File: src/rtl/mac_ctrl_pkg.sv
// Shared constants and types for the MAC issue sequencer and the multiplier top.
// The two latencies live here so the multiplier top and the tag pipe depth cannot drift apart.
package mac_ctrl_pkg;

  localparam int unsigned AW      = 4;
  localparam int unsigned PW      = 8;
  localparam int unsigned ACC_W   = 16;
  localparam int unsigned RD_LAT  = 1;
  localparam int unsigned MUL_LAT = 12;

  // One tag stage for every cycle between issuing a read and its product arriving.
  localparam int unsigned TAG_DEPTH = RD_LAT + MUL_LAT;

  typedef enum logic [1:0] {
    ST_IDLE  = 2'd0,
    ST_ISSUE = 2'd1,
    ST_DRAIN = 2'd2,
    ST_DONE  = 2'd3
  } mac_state_e;

endpackage

File: src/rtl/mac_issue_sequencer_if.sv
// Job, operand-BRAM/multiplier and result signals of the MAC issue sequencer.
// The sequencer is the master: it drives the BRAM reads and the result port.
interface mac_issue_sequencer_if
  import mac_ctrl_pkg::*;
();

  logic             start;
  logic [AW-1:0]    base_addr;
  logic [AW:0]      count;
  logic             mem_en;
  logic [AW-1:0]    mem_addr;
  logic [PW-1:0]    prod_in;
  logic [ACC_W-1:0] result;
  logic             res_valid;
  logic             res_ready;
  logic             busy;

  modport master (
    input  start, base_addr, count, prod_in, res_ready,
    output mem_en, mem_addr, result, res_valid, busy
  );

  modport slave (
    output start, base_addr, count, prod_in, res_ready,
    input  mem_en, mem_addr, result, res_valid, busy
  );

endinterface

File: src/rtl/mac_valid_pipe.sv
// DEPTH-stage valid shift register: marks which cycles carry a real product.
// any_busy_o reports entries still in flight behind the current output stage.
module mac_valid_pipe #(
  parameter int unsigned DEPTH = 13
) (
  input  logic clk,
  input  logic reset,
  input  logic in_i,
  output logic out_o,
  output logic any_busy_o
);

  logic [DEPTH-1:0] pipe_q;

  // NOTE: sequential state uses nonblocking (<=) so every stage shifts from its pre-edge value.
  // NOTE: this pipe is reset on purpose; an abort must discard every in-flight tag.
  always_ff @(posedge clk) begin
    if (reset) begin
      pipe_q <= '0;
    end else begin
      pipe_q <= {pipe_q[DEPTH-2:0], in_i};
    end
  end

  assign out_o      = pipe_q[DEPTH-1];
  assign any_busy_o = |pipe_q[DEPTH-2:0];

endmodule

File: src/rtl/mac_issue_sequencer.sv
// Walks the operand BRAMs for one dot-product job, accumulates the multiplier output
// aligned by a valid tag pipe, and returns the sum over a valid/ready port.
module mac_issue_sequencer
  import mac_ctrl_pkg::*;
(
  input  logic                  clk,
  input  logic                  reset,
  mac_issue_sequencer_if.master bus
);

  localparam logic [AW-1:0] ADDR_ONE = AW'(1);
  localparam logic [AW:0]   CNT_ONE  = (AW + 1)'(1);

  mac_state_e       state_q;
  logic [AW-1:0]    addr_q;
  logic [AW:0]      remain_q;
  logic             mem_en_q;
  logic [ACC_W-1:0] acc_q;
  logic [ACC_W-1:0] acc_d;
  logic             res_valid_q;
  logic             busy_q;

  logic tag_out;
  logic tag_pending;

  // The tag enters on the cycle the read is presented, so it lines up with prod_in.
  mac_valid_pipe #(
    .DEPTH (TAG_DEPTH)
  ) u_tag_pipe (
    .clk        (clk),
    .reset      (reset),
    .in_i       (mem_en_q),
    .out_o      (tag_out),
    .any_busy_o (tag_pending)
  );

  // NOTE: default assignment first, so every path drives acc_d and no latch is inferred.
  always_comb begin
    acc_d = acc_q;
    if (tag_out) begin
      acc_d = acc_q + ACC_W'(bus.prod_in);
    end
  end

  always_ff @(posedge clk) begin
    if (reset) begin
      state_q     <= ST_IDLE;
      addr_q      <= '0;
      remain_q    <= '0;
      mem_en_q    <= 1'b0;
      acc_q       <= '0;
      res_valid_q <= 1'b0;
      busy_q      <= 1'b0;
    end else begin
      acc_q <= acc_d;
      unique case (state_q)
        ST_IDLE: begin
          if (bus.start) begin
            acc_q  <= '0;
            busy_q <= 1'b1;
            if (bus.count != '0) begin
              state_q  <= ST_ISSUE;
              mem_en_q <= 1'b1;
              addr_q   <= bus.base_addr;
              remain_q <= bus.count;
            end else begin
              state_q     <= ST_DONE;
              res_valid_q <= 1'b1;
            end
          end
        end
        ST_ISSUE: begin
          remain_q <= remain_q - CNT_ONE;
          if (remain_q == CNT_ONE) begin
            mem_en_q <= 1'b0;
            state_q  <= ST_DRAIN;
          end else begin
            addr_q <= addr_q + ADDR_ONE;
          end
        end
        ST_DRAIN: begin
          // Leave on the edge that accumulates the last product, so result is final in DONE.
          if (!tag_pending) begin
            state_q     <= ST_DONE;
            res_valid_q <= 1'b1;
          end
        end
        ST_DONE: begin
          if (bus.res_ready) begin
            res_valid_q <= 1'b0;
            busy_q      <= 1'b0;
            state_q     <= ST_IDLE;
          end
        end
        default: begin
          state_q <= ST_IDLE;
        end
      endcase
    end
  end

  assign bus.mem_en    = mem_en_q;
  assign bus.mem_addr  = addr_q;
  assign bus.result    = acc_q;
  assign bus.res_valid = res_valid_q;
  assign bus.busy      = busy_q;

endmodule

File: src/flat_wrapper.sv
// flat-port wrapper written by rule: the top's interface ports become plain ports
module mac_issue_sequencer_flat import mac_ctrl_pkg::*;
  (clk, reset, bus_start, bus_base_addr, bus_count, bus_prod_in, bus_res_ready, bus_mem_en, bus_mem_addr, bus_result, bus_res_valid, bus_busy);
  mac_issue_sequencer_if bus_i ();
  input  logic clk;
  input  logic reset;
  input wire logic [$bits(bus_i.start)-1:0] bus_start;
  input wire logic [$bits(bus_i.base_addr)-1:0] bus_base_addr;
  input wire logic [$bits(bus_i.count)-1:0] bus_count;
  input wire logic [$bits(bus_i.prod_in)-1:0] bus_prod_in;
  input wire logic [$bits(bus_i.res_ready)-1:0] bus_res_ready;
  output wire logic [$bits(bus_i.mem_en)-1:0] bus_mem_en;
  output wire logic [$bits(bus_i.mem_addr)-1:0] bus_mem_addr;
  output wire logic [$bits(bus_i.result)-1:0] bus_result;
  output wire logic [$bits(bus_i.res_valid)-1:0] bus_res_valid;
  output wire logic [$bits(bus_i.busy)-1:0] bus_busy;
  assign bus_i.start = bus_start;
  assign bus_i.base_addr = bus_base_addr;
  assign bus_i.count = bus_count;
  assign bus_i.prod_in = bus_prod_in;
  assign bus_i.res_ready = bus_res_ready;
  assign bus_mem_en = bus_i.mem_en;
  assign bus_mem_addr = bus_i.mem_addr;
  assign bus_result = bus_i.result;
  assign bus_res_valid = bus_i.res_valid;
  assign bus_busy = bus_i.busy;
  mac_issue_sequencer u_core (.clk(clk), .reset(reset), .bus(bus_i));
endmodule
File: config.mk
export PLATFORM = ihp-sg13g2
export DESIGN_NAME = mac_issue_sequencer_flat
export DESIGN_NICKNAME = d
export VERILOG_FILES = /design/src/rtl/mac_ctrl_pkg.sv /design/src/rtl/mac_issue_sequencer_if.sv /design/src/rtl/mac_valid_pipe.sv /design/src/rtl/mac_issue_sequencer.sv /design/src/flat_wrapper.sv
export SDC_FILE = /design/constraint.sdc
export NUM_CORES = 1
export LEC_CHECK = 0
export BUFFER_PORTS_ARGS = -buffer_cell sg13g2_buf_4
export CORE_ASPECT_RATIO = 1.25
export CORE_UTILIZATION = 47
export DETAILED_ROUTE_END_ITERATION = 7
export GPL_ROUTABILITY_DRIVEN = 0
export GPL_TIMING_DRIVEN = 0
export HOLD_SLACK_MARGIN = 0.02
export PLACE_DENSITY = 0.7
export SYNTH_ARGS = -nofsm -noshare
export SYNTH_HDL_FRONTEND = slang
export SYNTH_HIERARCHICAL = 1
export SYNTH_SLANG_ARGS = --single-unit
File: constraint.sdc
create_clock -name clk -period 2.43 [get_ports clk]
set_input_delay 0.486 -clock clk [delete_from_list [all_inputs] [get_ports clk]]
set_output_delay 0.486 -clock clk [all_outputs]
set_load 0.01 [all_outputs]
== After elaboration in Yosys (flattened, before gate mapping) ==
Index checks and enable logic that the tools add are counted.

* Register bits: 43
* Latch bits: 0
* RAM bits: 0
* Bits in read-only memories: 0
* Input port bits: 21
* Output and inout bits: 23
* Logic and storage cells: 61
* Memories: 0

* Add/sub/neg operators: 3
* $mul: 0
* Divide/modulo/power cells: 0
* Order comparisons: 0
* Eq/ne operators: 11
* Shifts and indexed selects: 0
* Multiplexer cells: 27
* Bitwise operators: 0
* Reductions and logical operators: 12

{| class="wikitable"
|+ Operators with widths
! kind !! number
|-
| 16-bit two-way mux || 3
|-
| 16-bit by 8-bit adder with 16-bit output || 1
|-
| 4-bit two-way mux || 3
|-
| 4-bit AND reduction || 3
|-
| 12-bit OR reduction || 1
|-
| 2-bit two-way mux || 5
|-
| 5-bit two-way mux || 2
|-
| 2-bit != test (second input constant) || 5
|-
| 5-bit case mux with 2 select lines || 1
|-
| 1-bit two-way mux || 8
|-
| 2-bit case mux with 4 select lines || 1
|-
| 4-bit case mux with 2 select lines || 1
|-
| 3-bit AND reduction || 2
|-
| 5-bit by 1-bit equality test with 1-bit output (second input constant) || 1
|-
| 5-bit AND reduction || 1
|-
| 5-bit nonzero test || 1
|-
| 5-bit by 1-bit subtractor with 5-bit output (second input constant) || 1
|-
| 4-bit by 1-bit adder with 4-bit output (second input constant) || 1
|-
| 2-bit equality test (second input constant) || 2
|-
| 2-bit by 1-bit != test with 1-bit output (second input constant) || 2
|-
| 1-bit case mux with 2 select lines || 2
|-
| 2-bit nonzero test || 2
|-
| 1-bit case mux with 3 select lines || 1
|-
| 3-bit nonzero test || 1
|-
| other kinds (2) || 2
|}

== Depth between registers and ports, before layout ==
Gate-level depths: netlist of run 1.

* Word-level depth: 4
* Mapped depth: 7
* Depth with buffers taken out: 6

== Modules after synthesis ==
Netlist of run 1, hierarchy kept.

{| class="wikitable"
|+ By module, submodules not included
! module !! times used !! cells an instance !! area an instance (µm²) !! sequential area each (µm²)
|-
| mac_issue_sequencer || 1 || 259 || 3666.9 || 1469.7
|-
| mac_valid_pipe || 1 || 32 || 845.5 || 636.9
|}

== Worst setup path after synthesis of run 1 ==
OpenSTA, ideal clock, no wires.

* Path kind: input to register
* From: in bus_prod_in[0]
* To: reg u_core.acc_q[10], in the netlist u_core/bus.result[10]
* Library setup time: 0.118 ns
* Arrival: 1.460 ns
* Data required time: 2.312 ns
* Path slack: 0.851 ns
* Stages: 7
* Buffers on the path: 1
* Cells stage by stage: a21o_1 > a221oi_1 > o21ai_1 > o21ai_1 > buf_4 > a21oi_1 > mux2_1

* Cells in the longest elaborated chain, start to end: 4

{| class="wikitable"
|+ RTL lines
! what !! RTL line !! RTL
|-
| start, declared || flat_wrapper.sv:10 || <nowiki>input wire logic [$bits(bus_i.prod_in)-1:0] bus_prod_in;</nowiki>
|-
| 16-bit by 8-bit adder with 16-bit output (*) || mac_issue_sequencer.sv:41 || <nowiki>acc_d = acc_q + ACC_W'(bus.prod_in);</nowiki>
|-
| 16-bit two-way mux (*) || mac_issue_sequencer.sv:40 || <nowiki>if (tag_out) begin</nowiki>
|-
| 16-bit two-way mux || mac_issue_sequencer.sv:58 || <nowiki>if (bus.start) begin</nowiki>
|-
| 16-bit two-way mux (*) || mac_issue_sequencer.sv:56 || <nowiki>unique case (state_q)</nowiki>
|-
| end signal, assigned || mac_issue_sequencer.sv:51 || <nowiki>acc_q <= '0;</nowiki>
|-
| end signal, assigned || mac_issue_sequencer.sv:55 || <nowiki>acc_q <= acc_d;</nowiki>
|-
| end signal, assigned || mac_issue_sequencer.sv:59 || <nowiki>acc_q <= '0;</nowiki>
|-
| end, declared || mac_issue_sequencer.sv:18 || <nowiki>logic [ACC_W-1:0] acc_q;</nowiki>
|}

Every way passes the cells marked *; elsewhere a longest branch is shown, timed or not.
A chain may end at the register's enable or synchronous reset.

== Worst setup path in the final report of run 1 ==
* From: in bus_prod_in[0]
* To: reg u_core.acc_q[15], in the netlist u_core/bus.result[15]

Same word-level chain as after synthesis.

==> impl_summary.log, run 1 <==
[metrics] status: complete, no violations
[metrics] Routed WL per cell: 20.47 um
[metrics] number of max-fanout violations in the final report: 0
[metrics] count of endpoints failing setup in the final report: 0
[metrics] overall routed net length: 8148 um
[metrics] Max-slew headroom: 0.8390
[metrics] final standard cell area without fillers: 5657 um^2
[metrics] post-cts gate resize count: 0
[metrics] clock period minus worst slack: 1.613 ns
[metrics] highest ir drop seen on vdd: 0.002804 V
[metrics] Top delay family on crit path: compound AO/OA/AOI/OAI gates
[metrics] Mapped Cells: 291
[metrics] Chip Height: 144.6 um
[metrics] count leader, synth: sg13g2_dfrbpq_1
[metrics] number of design-rule violations left by the first detailed-router iteration: 131
[metrics] Die Footprint: 17730 um^2
[metrics] slowest library cell on the worst path: sg13g2_a221oi_1
[metrics] final cycle utilization of the critical path: 0.6638
[metrics] cell area after placement: 5499 um^2
[metrics] post-synthesis instance area: 4512 um^2
[metrics] CP Data Required Time: 2.54 ns
[metrics] number of iterations in the first detailed-routing pass: 4
[metrics] total number of vias: 2225
[metrics] Final Max Tran Viols: 0
[metrics] Buf/Inv on CP: 2
[metrics] post-detailed-placement half-perimeter wirelength: 6376 um
[metrics] # clock sinks: 43
[metrics] total congestion overflow: 0
[metrics] power per unit of standard cell area: 264.6 nW/um^2
[metrics] Skew-Pair Late Insertion Delay: 0.23 ns
[metrics] Hold Crit Class: reg -> reg
[metrics] Critical Path AT: 1.72 ns
[metrics] n_taps: 0
[metrics] highest fanout seen on the critical path: 8
[metrics] transition time at the pin with the least slew margin: 0.4038 ns
[metrics] chain of cells forming the critical path: buf_4 > a21o_1 > a221oi_1 > o21ai_1 > o21ai_1 > buf_4 > a21oi_1 > mux2_1
[metrics] root cell of the clock tree: sg13g2_buf_4
[metrics] effective utilization at floorplan: 0.4880
[metrics] most frequent cells after synthesis: sg13g2_dfrbpq_1 (43), sg13g2_nor2_1 (33), sg13g2_a21oi_1 (28)
[metrics] maximum frequency from static timing analysis: 0.6200 GHz
[metrics] Filler Cells Inserted: 515
[metrics] CTS Hold Bufs: 0
[metrics] type of the worst setup path: in -> reg
[metrics] Port Buffer Count: 43
[metrics] number of cells in the finished layout apart from fillers: 398
[metrics] crit-path max cell delay: 0.30 ns
[metrics] cell count after placement: 384
[metrics] clock buffers created by TritonCTS: 9
[metrics] Tot GR Track Use: 0.06580
[metrics] prevailing post-synth register cell: sg13g2_dfrbpq_1
[metrics] Layout Skew: 0.006289 ns
[metrics] remaining routing DRC violations: 0
[metrics] maximum number of pins on one net before global-route repair: 9
[metrics] synthesis-to-layout area growth: 25.37%
[metrics] top post-synthesis cells by area: sg13g2_dfrbpq_1 (47%), sg13g2_a21oi_1 (5.6%), sg13g2_nor2_1 (5.3%), sg13g2_o21ai_1 (4.2%), sg13g2_mux2_1 (4.0%)
[metrics] Hold Vio Cnt, Final: 0
[metrics] sequential area share after synthesis: 0.4668
[metrics] Placement Rows: 28
[metrics] number of global-route vias before repair: 2215
[metrics] DP Worst Slack: 0.5779 ns
[metrics] Total Neg Setup Slack: 0 ns
[metrics] Antenna Diode Count: 0
[metrics] Pleak: 250.7 nW
[metrics] # H-tree levels: 3
[metrics] Synthesis Warnings: 5
[metrics] total of max-cap violations: 0
[metrics] kind of capture point of the worst setup path: flop
[metrics] share of post-route cells with drive strength above 1: 0.1533
[metrics] Worst Setup Slack, final: 0.8171 ns
[metrics] top-level I/O count: 44
[metrics] wire length of the first global-routing pass: 13500 um
[metrics] critical path launch point type: input pin
[metrics] largest area contributor in the netlist: sg13g2_dfrbpq_1
[metrics] maximum number of buffers from clock root to sink: 2
[metrics] setup repair after global routing missed its margin: false
[metrics] Horiz. Die Dim: 122.6 um
[metrics] final antenna-violating net count: 0
[metrics] CTS clk-pin slew, worst paths: 0.04 ns
[metrics] number of vias per cell: 5.590
[metrics] Total Nets Final: 416
[metrics] post-synth top area share: 0.4668
[metrics] clock tree from TritonCTS: built
[metrics] core region area: 9246 um^2
[metrics] count of unique library cells instantiated by Yosys: 31
[metrics] worst-case hold slack: 0.2864 ns
[metrics] setup repair bufs after CTS: 0
[metrics] count of state elements after synthesis: 43
[metrics] synthesized area per cell: 15.51 um^2
[metrics] antenna violations before repair: 0
-- kinds of logic (layout without fill, tap and decap cells) --
logic type,count (synthesis),in the layout,synth area share
flip-flops,43,43,0.4668
XOR/XNOR,7,7,0.02252
buffers and inverters,20,86,0.03257
multiplexers,11,11,0.04463
other,2,43,0.003217
AO/OA/AOI/OAI,64,64,0.1439
AND/OR/NAND/NOR,144,144,0.2863
-- registers in the layout (all words and copies together), names as in the netlist --
signal,flops
u_core/bus.result,16
u_core/u_tag_pipe/pipe_q,13
u_core/remain_q,5
u_core/bus.mem_addr,4
u_core/state_q,2
u_core/bus.busy,1
u_core/bus.mem_en,1
u_core/bus.res_valid,1
-- routing by layer --
layer | routed length [um] | track usage | vias up
Metal2 | 4454 | 0.1764 | 951
Metal4 | 245 | 0.001307 | 6
Metal3 | 3420 | 0.09598 | 60
Metal1 | - | - | 1208
Metal5 | 28 | 0 | -
-- metrics by stage --
step / util / power [mW]
floorplan: - / 1.126
global placement: 0.5877 / 1.193
detailed placement: 0.5948 / 1.200
CTS: 0.6119 / 1.509
global route: 0.6119 / 1.565
finish: 0.6119 / 1.497
-- final cells by class --
class / instances / area [um^2] / share of cell area
Tie cell: 43 / 312.1 / 0.05516
Inverter: 8 / 43.55 / 0.007697
Clock inverter: 5 / 27.22 / 0.004811
Sequential cell: 43 / 2107 / 0.3724
Clock buffer: 9 / 130.6 / 0.02309
Multi-Input combinational cell: 226 / 2244 / 0.3967
Timing Repair Buffer: 52 / 689.5 / 0.1219
Buffer: 12 / 103.4 / 0.01828
-- path summary, 6_finish.rpt --
kind	from	endpoint	slack, ns	cells after the start
min reg2reg	u_core/u_tag_pipe/pipe_q[3]$_SDFF_PP0_	u_core/u_tag_pipe/pipe_q[4]$_SDFF_PP0_	0.29	1
max	bus_prod_in[0]	u_core/bus.result[15]$_SDFF_PP0_	0.82	8
min	u_core/u_tag_pipe/pipe_q[3]$_SDFF_PP0_	u_core/u_tag_pipe/pipe_q[4]$_SDFF_PP0_	0.29	1
max reg2reg	u_core/bus.result[0]$_SDFF_PP0_	u_core/bus.result[15]$_SDFF_PP0_	0.88	7
-- power by group --
group | total, mW | switching, mW | internal (mW)
registers | 1.01 | 0.0199 | 0.994
clock network | 0.308 | 0.165 | 0.142
logic | 0.175 | 0.0958 | 0.0796
-- placed cells by master, fill, tap and decap left out, drive strengths merged --
cell type,instances
mux2,11
a21oi,29
nand3,16
nor3,5
and2,14
nor2,33
nand2b,10
inv,13
or2,6
and3,4
a221oi,7
o21ai,21
a21o,7
xnor2,3
tiehi,43
nand3b,2
dfrbpq,43
and4,1
nor4,6
or3,1
nor2b,19
xor2,4
or4,1
nand4,3
nand2,23
buf,73
Note: power is estimated with default switching activity, not from simulation.
==> inputs of run 2 (changes only) <==
- PLACE_DENSITY: 0.7 -> 0.73
- clock period: 2.43 -> 1.4 ns (I/O delays scaled with it)
==> impl_summary.log, run 2 (same netlist as run 1, synthesis figures left out) <==
[metrics] CP Data Required Time: 1.52 ns
[metrics] highest-count cells in the layout ignoring fill and taps: sg13g2_buf_4 (54), sg13g2_tiehi (43), sg13g2_dfrbpq_1 (40), sg13g2_nor2_1 (32), sg13g2_nand2_1 (23)
[metrics] power per unit of standard cell area: 451.8 nW/um^2
[metrics] Final Core Density: 0.6219
[metrics] highest ir drop seen on vdd: 0.004931 V
[metrics] highest fanout seen on the critical path: 3
[metrics] Max-slew headroom: 0.8796
[metrics] kind of capture point of the worst setup path: flop
[metrics] clock period minus worst slack: 1.282 ns
[metrics] slowest library cell on the worst path: sg13g2_a221oi_1
[metrics] maximum number of pins on one net before global-route repair: 9
[metrics] n_taps: 0
[metrics] setup repair after global routing missed its margin: true
[metrics] total number of vias: 2208
[metrics] root cell of the clock tree: sg13g2_buf_4
[metrics] synthesis-to-layout area growth: 27.42%
[metrics] Critical Path AT: 1.40 ns
[metrics] area occupied by multi-input gates: 2284 um^2
[metrics] CTS Hold Bufs: 0
[metrics] number of max-fanout violations in the final report: 0
[metrics] Pleak: 249.0 nW
[metrics] commonest non-fill, non-tap cell in the layout: sg13g2_buf_4
[metrics] clock tree from TritonCTS: built
[metrics] Antenna Diode Count: 0
[metrics] overall routed net length: 8147 um
[metrics] Filler Cells Inserted: 493
[metrics] register area: 2112 um^2
[metrics] Final Max Tran Viols: 0
[metrics] number of vias per cell: 5.465
[metrics] status: complete, no violations
[metrics] wire length of the first global-routing pass: 13470 um
[metrics] Layout Skew: 0.005447 ns
[metrics] CTS clk-pin slew, worst paths: 0.05 ns
[metrics] Total Nets Final: 422
[metrics] remaining routing DRC violations: 0
[metrics] Tot GR Track Use: 0.06557
[metrics] Port Buffer Count: 43
[metrics] final antenna-violating net count: 0
[metrics] final cycle utilization of the critical path: 0.9154
[metrics] maximum frequency from static timing analysis: 0.7803 GHz
[metrics] flip-flop count of the largest register, all copies and words added: 16
[metrics] total congestion overflow: 0
[metrics] final standard cell area without fillers: 5750 um^2
[metrics] Placement Rows: 28
[metrics] total of max-cap violations: 0
[metrics] number of cells in the finished layout apart from fillers: 404
[metrics] critical path launch point type: flop
[metrics] maximum number of buffers from clock root to sink: 2
[metrics] cell area after placement: 5499 um^2
[metrics] antenna violations before repair: 0
[metrics] top-level I/O count: 44
[metrics] number of design-rule violations left by the first detailed-router iteration: 116
[metrics] Die Footprint: 17730 um^2
[metrics] transition time at the pin with the least slew margin: 0.3018 ns
[metrics] # clock sinks: 43
[metrics] post-detailed-placement half-perimeter wirelength: 6450 um
[metrics] Skew-Pair Late Insertion Delay: 0.23 ns
[metrics] Horiz. Die Dim: 122.6 um
[metrics] Routed WL per cell: 20.17 um
[metrics] number of iterations in the first detailed-routing pass: 4
[metrics] type of the worst setup path: reg -> reg
[metrics] clock buffers created by TritonCTS: 9
[metrics] Chip Height: 144.6 um
[metrics] chain of cells forming the critical path: a21o_1 > a221oi_1 > buf_1 > o21ai_1 > and3_1 > nor3_1 > mux2_1
[metrics] count of endpoints failing setup in the final report: 0
[metrics] effective utilization at floorplan: 0.4880
[metrics] Buf/Inv on CP: 1
[metrics] cell count after placement: 384
[metrics] Hold Crit Class: in -> reg
[metrics] Top delay family on crit path: compound AO/OA/AOI/OAI gates
[metrics] share of post-route cells with drive strength above 1: 0.1832
[metrics] crit-path max cell delay: 0.21 ns
[metrics] worst-case hold slack: 0.1915 ns
[metrics] number of global-route vias before repair: 2174
[metrics] Hold Vio Cnt, Final: 0
[metrics] # H-tree levels: 3
[metrics] core region area: 9246 um^2
[metrics] Total Neg Setup Slack: 0 ns
==> run 2: final timing paths <==
| check | start | end | slack [ns] | depth (start not counted) |
|---|---|---|---|---|
| worst max-delay path | u_core/bus.result[0]$_SDFF_PP0_ | u_core/bus.result[4]$_SDFF_PP0_ | 0.12 | 7 |
| worst min-delay path | reset | u_core/u_tag_pipe/pipe_q[12]$_SDFF_PP0_ | 0.19 | 2 |
| worst max register to register | u_core/bus.result[0]$_SDFF_PP0_ | u_core/bus.result[4]$_SDFF_PP0_ | 0.12 | 7 |
| worst min register to register | u_core/u_tag_pipe/pipe_q[0]$_SDFF_PP0_ | u_core/u_tag_pipe/pipe_q[1]$_SDFF_PP0_ | 0.28 | 1 |
==> run 2: per-stage QoR <==
step / worst slack (ns) / power [mW]
2_1_floorplan: 0.02747 / 1.954
3_3_place_gp: -0.2356 / 2.070
3_5_place_dp: -0.2238 / 2.083
4_1_cts: 0.001969 / 2.612
5_1_grt: -0.02065 / 2.709
6_report: 0.1185 / 2.598
==> run 2: cell type report <==
class                           instances  share of cell area
Buffer                                 12             0.01799
Multi-Input combinational cell        226              0.3973
Clock buffer                            9             0.02272
Clock inverter                          5            0.004733
Inverter                                8            0.007573
Timing Repair Buffer                   58              0.1281
Sequential cell                        43              0.3673
Tie cell                               43             0.05428
==> run 2: where the power goes <==
| part | total (mW) | internal (mW) | switching, mW |
|---|---|---|---|
| Sequential | 1.76 | 1.73 | 0.0349 |
| Clock | 0.531 | 0.247 | 0.284 |
| Combinational | 0.306 | 0.140 | 0.167 |
==> run 2: per-layer routing <==
metal | part of all wire | wire [um] | track usage
Metal5 | 0 | 0 | 0
Metal2 | 0.58 | 4701 | 0.1819
Metal3 | 0.40 | 3265 | 0.09205
Metal4 | 0.022 | 180 | 0
==> run 2: repair_timing <==
action / CTS / global route
gates resized for setup: 0 / 13
setup buffers: 2 / 4
setup endpoints to repair: 8 / 17
pin swaps: 2 / 3
endpoints found under the hold margin: 0 / 0
==> run 2: worst register-to-register path: cells and delay by family, from the launching register on <==
family                 cells  stage delay (ns)
AOI/OAI and AO/OA          3             0.42
DFF                        1             0.19
muxes                      1             0.18
buffers and inverters      1             0.14
and+or+nand+nor            2             0.22
==> inputs of run 3 (changes only) <==
- clock period: 1.4 -> 1.1 ns (I/O delays scaled with it)
==> impl_summary.log, run 3 (same netlist as run 1, synthesis figures left out) <==
[metrics] instance count on the critical path: 8
[metrics] Tot GR Track Use: 0.07160
[metrics] top-level I/O count: 44
[metrics] maximum number of buffers from clock root to sink: 2
[metrics] Layout Skew: 0.005576 ns
[metrics] status: complete, but fails checks
[metrics] type of the worst setup path: reg -> reg
[metrics] Routed WL per cell: 21.40 um
[metrics] final cycle utilization of the critical path: 1.203
[metrics] highest ir drop seen on vdd: 0.01048 V
[metrics] root cell of the clock tree: sg13g2_buf_4
[metrics] n_taps: 0
[metrics] transition time at the pin with the least slew margin: 0.3226 ns
[metrics] Reg2Reg Capture Point: u_core/bus.result[4]$_SDFF_PP0_
[metrics] number of max-fanout violations in the final report: 0
[metrics] slowest library cell on the worst path: sg13g2_a221oi_1
[metrics] most used cell, CP: sg13g2_buf_2
[metrics] highest fanout seen on the critical path: 3
[metrics] post-detailed-placement half-perimeter wirelength: 6521 um
[metrics] setup repair after global routing missed its margin: true
[metrics] total congestion overflow: 0
[metrics] antenna violations before repair: 0
[metrics] clock period minus worst slack: 1.323 ns
[metrics] area occupied by multi-input gates: 2353 um^2
[metrics] Placement Rows: 28
[metrics] count of cells along the worst register-to-register path: 8
[metrics] Max-slew headroom: 0.8714
[metrics] CTS Hold Bufs: 0
[metrics] kind of capture point of the worst setup path: flop
[metrics] Worst Setup Slack, final: -0.2229 ns
[metrics] CTS clk-pin slew, worst paths: 0.05 ns
[metrics] Skew-Pair Late Insertion Delay: 0.23 ns
[metrics] clock tree from TritonCTS: built
[metrics] chain of cells forming the critical path: a21o_1 > a221oi_1 > buf_2 > buf_2 > o21ai_1 > and3_1 > nor3_2 > mux2_1
[metrics] number of design-rule violations left by the first detailed-router iteration: 190
[metrics] number of global-route vias before repair: 2301
[metrics] flip-flop count of the largest register, all copies and words added: 16
[metrics] Register-to-Register Setup Slack: -0.22 ns
[metrics] # clock sinks: 43
[metrics] Chip Height: 144.6 um
[metrics] count of endpoints failing setup in the final report: 14
[metrics] total of max-cap violations: 0
[metrics] violations in the final reports: negative setup slack
[metrics] Top delay family on crit path: compound AO/OA/AOI/OAI gates
[metrics] clock buffers created by TritonCTS: 9
[metrics] highest-count cells in the layout ignoring fill and taps: sg13g2_buf_4 (57), sg13g2_tiehi (43), sg13g2_dfrbpq_1 (35), sg13g2_nor2_1 (28), sg13g2_buf_1 (24)
[metrics] number of vias per cell: 5.636
[metrics] Pleak: 239.7 nW
[metrics] Port Buffer Count: 43
[metrics] total number of vias: 2356
[metrics] # H-tree levels: 3
[metrics] cell count after placement: 384
[metrics] Total Neg Setup Slack: -2.282 ns
[metrics] beginning of the worst register-to-register path: u_core/bus.result[1]$_SDFF_PP0_
[metrics] maximum number of pins on one net before global-route repair: 9
[metrics] overall routed net length: 8947 um
[metrics] Buf/Inv on CP: 2
[metrics] power per unit of standard cell area: 565.5 nW/um^2
[metrics] worst-case hold slack: 0.1457 ns
[metrics] Final Max Tran Viols: 0
[metrics] synthesis-to-layout area growth: 32.89%
[metrics] capture point of the critical path: u_core/bus.result[4]$_SDFF_PP0_
[metrics] Total Power: 3.391 mW
[metrics] core region area: 9246 um^2
[metrics] Total Nets Final: 434
[metrics] Hold Vio Cnt, Final: 0
[metrics] remaining routing DRC violations: 0
[metrics] Hold Crit Class: in -> reg
[metrics] Antenna Diode Count: 0
[metrics] Critical Path AT: 1.44 ns
[metrics] number of iterations in the first detailed-routing pass: 5
[metrics] share of post-route cells with drive strength above 1: 0.2512
[metrics] register area: 2121 um^2
[metrics] maximum frequency from static timing analysis: 0.7559 GHz
[metrics] effective utilization at floorplan: 0.4880
[metrics] commonest non-fill, non-tap cell in the layout: sg13g2_buf_4
[metrics] critical path launch point type: flop
[metrics] Horiz. Die Dim: 122.6 um
[metrics] Worst setup startpoint: u_core/bus.result[1]$_SDFF_PP0_
[metrics] crit-path max cell delay: 0.21 ns
[metrics] wire length of the first global-routing pass: 14580 um
[metrics] final antenna-violating net count: 0
[metrics] number of cells in the finished layout apart from fillers: 418
[metrics] CP Data Required Time: 1.21 ns
[metrics] Die Footprint: 17730 um^2
[metrics] Filler Cells Inserted: 474
==> run 3: stage by stage <==
stage	cell area, um^2	worst slack (ns)	util
after global routing	5997	-0.2707	0.6485
after detailed placement	5523	-0.4666	0.5973
final	5997	-0.2229	0.6485
after floorplan	4834	-0.2176	-
after CTS	5924	-0.1817	0.6407
after global placement	5458	-0.4852	0.5903
==> run 3: cell type report <==
| cell class | instances | area share |
|---|---|---|
| inverters | 8 | 0.007262 |
| multi-input cells | 226 | 0.3924 |
| tie cells | 43 | 0.05204 |
| flip-flops and latches | 43 | 0.3537 |
| plain buffers | 10 | 0.01513 |
| repair buffers | 72 | 0.1507 |
| clock buffers | 11 | 0.02421 |
| clock inverters | 5 | 0.004539 |
==> run 3: timing repair <==
item,in CTS,in global routing
hold endpoints to repair,0,0
pin swaps,22,18
gates resized for setup,24,18
setup buffers,20,5
endpoints found under the setup margin,24,25
==> run 3: worst reg2reg max path, stage delays in order (launching register included) <==
cell and delay (ns):
sg13g2_dfrbpq_2 0.20, sg13g2_a21o_1 0.12, sg13g2_a221oi_1 0.21, sg13g2_buf_2 0.16
sg13g2_buf_2 0.09, sg13g2_o21ai_1 0.08, sg13g2_and3_1 0.10, sg13g2_nor3_2 0.08
sg13g2_mux2_1 0.17
==> run 3: where the power goes <==
group | total (mW) | switching, mW | internal (mW)
clock | 0.704 | 0.369 | 0.335
sequential | 2.25 | 0.0485 | 2.20
combinational | 0.439 | 0.231 | 0.209
total | 3.39 | 0.648 | 2.74
==> run 3: how the worst min path moves through the flow <==
stage,start,to,slack [ns],cells after the start
after floorplan,u_core/u_tag_pipe/pipe_q[10]$_SDFF_PP0_,u_core/u_tag_pipe/pipe_q[11]$_SDFF_PP0_,0.26,1
after global placement,u_core/u_tag_pipe/pipe_q[1]$_SDFF_PP0_,u_core/u_tag_pipe/pipe_q[2]$_SDFF_PP0_,0.27,1
after detailed placement,u_core/u_tag_pipe/pipe_q[1]$_SDFF_PP0_,u_core/u_tag_pipe/pipe_q[2]$_SDFF_PP0_,0.28,1
after CTS,reset,u_core/remain_q[4]$_SDFFE_PP0P_,0.14,2
after global routing,reset,u_core/remain_q[4]$_SDFFE_PP0P_,0.12,2
final,reset,u_core/bus.mem_addr[1]$_SDFFE_PP0P_,0.15,2
==> run 3: routing by layer <==
metal	share of wire	vias up	GRT usage	wire (um)
Metal2	0.58	1020	0.2078	5159
Metal1	-	1245	-	-
Metal3	0.38	91	0.09284	3377
Metal5	0	-	0	0
Metal4	0.046	0	0.001045	410
